File: src/rtl/ble_phy_pkg.sv
// Shared definitions for the BLE PHY TX path.
//   state_t   : serializer FSM state encoding
//   WORD_BITS : width of one TX buffer word
//   LSB_FIRST : bit order on the serial output (1 = bit 0 of each word first)
package ble_phy_pkg;

  typedef enum logic [2:0] {
    IDLE  = 3'd0,
    FETCH = 3'd1,
    LOAD  = 3'd2,
    SHIFT = 3'd3,
    FIN   = 3'd4
  } state_t;

  localparam int unsigned WORD_BITS = 32;
  localparam bit          LSB_FIRST = 1'b1;

endpackage

File: src/rtl/ble_tx_bit_serializer_if.sv
// Buffer read port and serial bit stream of the BLE TX bit serializer.
//   mem_read_en   : buffer read strobe (serializer -> memory)
//   mem_address   : buffer word address (serializer -> memory)
//   mem_read_data : read data, valid the cycle after mem_read_en (memory -> serializer)
//   bit_out       : serial data bit (serializer -> modulator)
//   bit_valid     : bit_out is valid (serializer -> modulator)
//   bit_ready     : modulator accepts the bit (modulator -> serializer)
// master = serializer side, slave = memory/modulator side.
interface ble_tx_bit_serializer_if #(
  parameter int AD = 10
);

  logic          mem_read_en;
  logic [AD-3:0] mem_address;
  logic [31:0]   mem_read_data;
  logic          bit_out;
  logic          bit_valid;
  logic          bit_ready;

  modport master (
    output mem_read_en, mem_address, bit_out, bit_valid,
    input  mem_read_data, bit_ready
  );

  modport slave (
    input  mem_read_en, mem_address, bit_out, bit_valid,
    output mem_read_data, bit_ready
  );

endinterface

File: src/rtl/ble_tx_bit_serializer.sv
// BLE TX bit serializer: reads 32-bit payload words from the TX buffer and
// emits them as a serial bitstream (LSB first, ascending word addresses).
// A one-word prefetch register removes bubbles at word boundaries.
// Ports:
//   clk       : system clock, rising edge
//   reset     : asynchronous active-low reset
//   start     : one-cycle transfer request, accepted only when idle
//   abort     : synchronous abort, returns to idle without done
//   base_addr : word address of the first payload word
//   byte_len  : payload length in bytes (0 = empty transfer)
//   bus       : buffer read port and serial bit stream (master side)
//   busy      : transfer in progress (FETCH/LOAD/SHIFT)
//   done      : one-cycle pulse at the end of a transfer
import ble_phy_pkg::*;

module ble_tx_bit_serializer #(
  parameter int AD    = 10,
  parameter int LEN_W = 8
) (
  input  logic                          clk,
  input  logic                          reset,
  input  logic                          start,
  input  logic                          abort,
  input  logic [AD-3:0]                 base_addr,
  input  logic [LEN_W-1:0]              byte_len,
  ble_tx_bit_serializer_if.master       bus,
  output logic                          busy,
  output logic                          done
);

  localparam int AW = AD - 2;
  localparam int BW = LEN_W + 3;

  state_t           state, state_nxt;
  logic [AW-1:0]    ptr;
  logic [AW-1:0]    addr_q;
  logic [31:0]      shreg;
  logic [31:0]      next_word;
  logic             next_vld;
  logic             pf_pend;
  logic             first_q;
  logic [4:0]       bit_idx;
  logic [BW-1:0]    bits_left;

  logic             hs;
  logic             last_hs;
  logic             word_end;
  logic             pf_issue;
  logic             rd_en;
  logic             kill;

  assign kill     = abort && (state != IDLE);
  assign hs       = (state == SHIFT) && bus.bit_ready;
  assign last_hs  = hs && (bits_left == BW'(1));
  assign word_end = hs && (bit_idx == 5'd31) && (bits_left > BW'(1));

  // Prefetch the following word once per word, on its first shift cycle.
  assign pf_issue = (state == SHIFT) && first_q && !next_vld && !pf_pend &&
                    (bits_left > BW'(WORD_BITS));
  assign rd_en    = (state == FETCH) || pf_issue;

  // Address shows the pointer while reading and holds the last read address otherwise.
  assign bus.mem_read_en = rd_en;
  assign bus.mem_address = rd_en ? ptr : addr_q;

  always_ff @(posedge clk or negedge reset) begin
    if (!reset) state <= IDLE;
    else        state <= state_nxt;
  end

  always_comb begin
    state_nxt     = state;
    busy          = 1'b0;
    done          = 1'b0;
    bus.bit_valid = 1'b0;
    bus.bit_out   = 1'b0;
    case (state)
      IDLE: begin
        if (start) state_nxt = (byte_len == '0) ? FIN : FETCH;
      end
      FETCH: begin
        busy      = 1'b1;
        state_nxt = LOAD;
      end
      LOAD: begin
        busy      = 1'b1;
        state_nxt = SHIFT;
      end
      SHIFT: begin
        busy          = 1'b1;
        bus.bit_valid = 1'b1;
        bus.bit_out   = LSB_FIRST ? shreg[0] : shreg[31];
        if (last_hs)                   state_nxt = FIN;
        else if (word_end && !next_vld) state_nxt = FETCH;
      end
      FIN: begin
        done      = 1'b1;
        state_nxt = IDLE;
      end
      default: state_nxt = IDLE;
    endcase
    if (kill) state_nxt = IDLE;
  end

  always_ff @(posedge clk or negedge reset) begin
    if (!reset) begin
      ptr       <= '0;
      addr_q    <= '0;
      shreg     <= '0;
      next_word <= '0;
      next_vld  <= 1'b0;
      pf_pend   <= 1'b0;
      first_q   <= 1'b0;
      bit_idx   <= '0;
      bits_left <= '0;
    end else begin
      if (rd_en) addr_q <= ptr;
      if (kill) begin
        next_vld <= 1'b0;
        pf_pend  <= 1'b0;
        first_q  <= 1'b0;
      end else begin
        case (state)
          IDLE: begin
            if (start && byte_len != '0) begin
              ptr       <= base_addr;
              bits_left <= {byte_len, 3'b000};
              next_vld  <= 1'b0;
              pf_pend   <= 1'b0;
            end
          end
          LOAD: begin
            shreg   <= bus.mem_read_data;
            bit_idx <= '0;
            ptr     <= ptr + AW'(1);
            first_q <= 1'b1;
          end
          SHIFT: begin
            first_q <= 1'b0;
            pf_pend <= pf_issue;
            if (pf_pend) begin
              next_word <= bus.mem_read_data;
              next_vld  <= 1'b1;
              ptr       <= ptr + AW'(1);
            end
            if (hs) begin
              bits_left <= bits_left - BW'(1);
              bit_idx   <= bit_idx + 5'd1;
              // Seamless reload: the prefetched word replaces the drained
              // shift register on the same edge that consumes its last bit.
              if (word_end && next_vld) begin
                shreg    <= next_word;
                next_vld <= 1'b0;
                bit_idx  <= '0;
                first_q  <= 1'b1;
              end else begin
                shreg <= LSB_FIRST ? {1'b0, shreg[31:1]} : {shreg[30:0], 1'b0};
              end
            end
          end
          default: ;
        endcase
      end
    end
  end

endmodule

File: src/flat_wrapper.sv
// flat-port wrapper written by rule: the top's interface ports become plain ports
module ble_tx_bit_serializer_flat 
#(
  parameter int AD    = 10,
  parameter int LEN_W = 8
)
  (clk, reset, start, abort, base_addr, byte_len, busy, done, bus_mem_read_en, bus_mem_address, bus_bit_out, bus_bit_valid, bus_mem_read_data, bus_bit_ready);
  ble_tx_bit_serializer_if #(.AD(AD)) bus_i ();
  input  logic clk;
  input  logic reset;
  input  logic start;
  input  logic abort;
  input  logic [AD-3:0] base_addr;
  input  logic [LEN_W-1:0] byte_len;
  output logic busy;
  output logic done;
  output wire logic [$bits(bus_i.mem_read_en)-1:0] bus_mem_read_en;
  output wire logic [$bits(bus_i.mem_address)-1:0] bus_mem_address;
  output wire logic [$bits(bus_i.bit_out)-1:0] bus_bit_out;
  output wire logic [$bits(bus_i.bit_valid)-1:0] bus_bit_valid;
  input wire logic [$bits(bus_i.mem_read_data)-1:0] bus_mem_read_data;
  input wire logic [$bits(bus_i.bit_ready)-1:0] bus_bit_ready;
  assign bus_mem_read_en = bus_i.mem_read_en;
  assign bus_mem_address = bus_i.mem_address;
  assign bus_bit_out = bus_i.bit_out;
  assign bus_bit_valid = bus_i.bit_valid;
  assign bus_i.mem_read_data = bus_mem_read_data;
  assign bus_i.bit_ready = bus_bit_ready;
  ble_tx_bit_serializer #(.AD(AD), .LEN_W(LEN_W)) u_core (.clk(clk), .reset(reset), .start(start), .abort(abort), .base_addr(base_addr), .byte_len(byte_len), .bus(bus_i), .busy(busy), .done(done));
endmodule
File: config.mk
export PLATFORM = ihp-sg13g2
export DESIGN_NAME = ble_tx_bit_serializer_flat
export DESIGN_NICKNAME = d
export VERILOG_FILES = /design/src/rtl/ble_phy_pkg.sv /design/src/rtl/ble_tx_bit_serializer_if.sv /design/src/rtl/ble_tx_bit_serializer.sv /design/src/flat_wrapper.sv
export SDC_FILE = /design/constraint.sdc
export NUM_CORES = 1
export LEC_CHECK = 0
export BUFFER_PORTS_ARGS = -buffer_cell sg13g2_buf_1
export CAP_MARGIN = 40
export CORE_AREA = 20 20 155 158
export DETAILED_ROUTE_END_ITERATION = 16
export DIE_AREA = 0 0 175 178
export PLACE_DENSITY = 0.75
export REMOVE_ABC_BUFFERS = 1
export SYNTH_ARGS = -nofsm -noshare
export SYNTH_HDL_FRONTEND = slang
export SYNTH_SLANG_ARGS = --single-unit
File: constraint.sdc
create_clock -name clk -period 1.5 [get_ports clk]
set_input_delay 0.15 -clock clk [delete_from_list [all_inputs] [get_ports clk]]
set_output_delay 0.15 -clock clk [all_outputs]
set_load 0.005 [all_outputs]
==> impl_metrics.ini <==
[run_status]
outcome = finished, violations left
violations = max-fanout violations, negative setup slack

[worst_setup_path]
cpMostUsedCell = or3_1
required_ns = 1.35
critPathSlowestCell = dfrbpq_1
crit_type = flop to primary output
cp-start-kind = flop
endpoint_kind = primary output
slowest_delay_ns = 0.18
crit_fanout = 8
worstPathArrival_ns = 1.56
crit_chain = or3_1 -> or3_1 -> a21o_1 -> a22oi_1 -> buf_8 -> mux2_1 -> buf_2

[place]
port_buffers = 65
place.gp.congestion = 0.4997
dp_worst_setup_slack_ns = 0.04655
hpwl_microns = 14120
placed_area_sq_mm = 0.01051

[yosys]
ys_seq_area_share_pct = 49.80
syn_avg_cell_area_sq_um = 18.08
ys_ff_latch = 102
ys_types = 34
syn_area_sq_mm = 0.01004
syn_inst = 555
yosys_warnings = 1

[timing]
layout_setup_ws_ns = -0.2091
finalCriticalPeriod_ns = 1.709
drv_slew = 0
hold_viol = 0
maxSlewHeadroom_pct = 85.65
fin_skew_ns = 0.005474
rsz0062_at_grt = true
setup_violations = 9
drv_fanout = 1
timing.final.crit_share_pct = 113.9
tns_ns = -1.762
tightest_slew_ns = 0.3599
max_freq_mhz = 585.1

[clock_network]
clk_latency_ns = 0.34
cts_buffer_depth = 2
htree_levels = 4
clkSlewWorstSetupHoldPaths_ns = 0.04
numCtsBuffers = 17
cts_sinks = 102
cts_root_buffer = buf_4
cts_tree = done

[finish]
drive_gt1_share_pct = 12.74
diodes = 0
area_delta_synth_final_pct = 14.55
nets = 767
fin_area_sq_mm = 0.01150
fin_util_pct = 64.65
fillerInstances = 868

[global_routing]
grt_pass1_wl_microns = 29810
grt_max_degree = 17
overflow = 0
grt_usage_pct = 8.187
grt_pass1_vias = 4649
grt_antenna_before_repair = 0

[die]
boundaryPins = 66
start_util_pct = 56.44
coreArea_sq_mm = 0.01778
rows = 35
die_width_microns = 175
die_area_sq_mm = 0.03115
n_tap_cell = 0
die_height_microns = 178

[power]
leakage_nw = 466.5
ir_worst_vdd_mv = 7.354
p_total_mw = 9.646
power_density_mw_per_mm2 = 839.1

[drt]
drt-total-wl_microns = 19100
drt_first_pass_iters = 4
wl_metal3_microns = 8106
post_drt_wl_per_cell_microns = 26.45
drc = 0
via_per_inst = 6.524
postRouteAntennaNets = 0
wl_metal4_microns = 831
drtIter0Drc = 282
num_vias = 4710
wirelength_metal2_microns = 10160
top_layer = Metal4

[run]
maxCapViolCount = 0

[worst_hold_path]
hp-class = input port to flop
-- layer usage --
layer / up-vias / track usage (%)
Metal3: 141 / 12.17
Metal1: 2393 / -
Metal5: - / 0
Metal4: 0 / 0.2214
Metal2: 2176 / 21.61
-- placed cells by master (no fill, tap or decap), types with 16 or more instances in the layout --
master and count:
a21oi_1 34, o21ai_1 46, inv_1 23, buf_1 138, mux2_1 42, buf_8 22
dfrbpq_1 98, a22oi_1 22, dlygate4sd3_1 16, nand2_1 40, buf_2 25, nor4_2 20
nor2_1 46, nor3_1 60
-- state kept, by name, summed over array words and instances, names as in the netlist --
register	count
u_core.bits_left	11
u_core.addr_q	8
u_core.state	3
u_core.first_q	1
u_core.pf_pend	1
u_core.bit_idx	5
u_core.next_vld	1
u_core.next_word	32
u_core.ptr	8
u_core.shreg	32
-- synthesized netlist by cell type (all sizes together) --
library cell / number / area (sq um)
dfrbpq: 102 / 4997
nor3: 68 / 631.4
buf: 50 / 791.1
nor2: 46 / 333.8
o21ai: 46 / 417.3
mux2: 42 / 762.0
nand2: 41 / 301.2
a21oi: 34 / 308.4
nor4: 25 / 479.0
a22oi: 22 / 238.7
inv: 16 / 88.91
nand3: 12 / 108.9
a21o: 11 / 139.7
nand4: 10 / 108.9
and2: 8 / 74.39
nand2b: 6 / 54.43
nand3b: 4 / 50.80
nor2b: 3 / 30.84
a221oi: 2 / 29.03
and3: 2 / 25.40
or3: 2 / 25.40
and4: 1 / 14.52
or2: 1 / 9.072
xor2: 1 / 14.52
-- area by class of cell --
type | count | area [sq um] | area share (%)
clock inverter | 10 | 54.43 | 0.4735
timing repair buffer | 190 | 1735 | 15.09
sequential | 102 | 5004 | 43.53
multi-input combinational | 387 | 4215 | 36.66
inverter | 16 | 96.16 | 0.8365
clock buffer | 17 | 391.9 | 3.409
-- what timing repair did --
item / in CTS / in global routing
pin swaps: 1 / 4
gates resized for setup: 14 / 15
hold buffers: 2 / 14
setup endpoints to repair: 11 / 40
hold endpoints to repair: 2 / 14
setup buffers: 10 / 12
-- power breakdown --
part / switching, mW / internal (mW)
registers: 0.453 / 5.18
logic: 1.30 / 1.21
clock network: 0.682 / 0.826
-- critical path: cells and delay by family (launching register included) --
family | cells | cell delay [ns]
AOI/OAI and AO/OA | 2 | 0.32
buffers and inverters | 2 | 0.22
DFF | 1 | 0.18
muxes | 1 | 0.17
and+or+nand+nor | 2 | 0.33
-- final timing paths --
kind	slack, ns	start	end	cells past startpoint
worst max-delay path	-0.21	u_core.bits_left[0]	bus_mem_address[3]	7
worst min-delay path	0.02	bus_mem_read_data[31]	u_core.next_word[31]	2
worst max register to register	0.07	u_core.state[1]	u_core.shreg[9]	7
worst min register to register	0.30	u_core.shreg[6]	u_core.shreg[6]	2
max in group asynchronous	0.85	reset	u_core.next_word[18]	3
min in group asynchronous	0.29	reset	u_core.bits_left[5]	2
-- stage by stage --
step           hold WS, ns  std cells
6_report           0.02252        722
5_1_grt          0.0003939        722
4_1_cts          0.0006457        696
3_5_place_dp        0.2887        657
3_3_place_gp        0.2809        657
2_1_floorplan       0.2470        505
-- kinds of logic after synthesis --
| logic type | count (synthesis) | share of synthesized area, % |
|---|---|---|
| flops | 102 | 49.80 |
| mux | 42 | 7.594 |
| simple gates | 229 | 22.40 |
| compound gates | 115 | 11.29 |
| xor+xnor | 1 | 0.1447 |
| buf+inv | 66 | 8.769 |
Note: power is estimated with default switching activity, not from simulation.
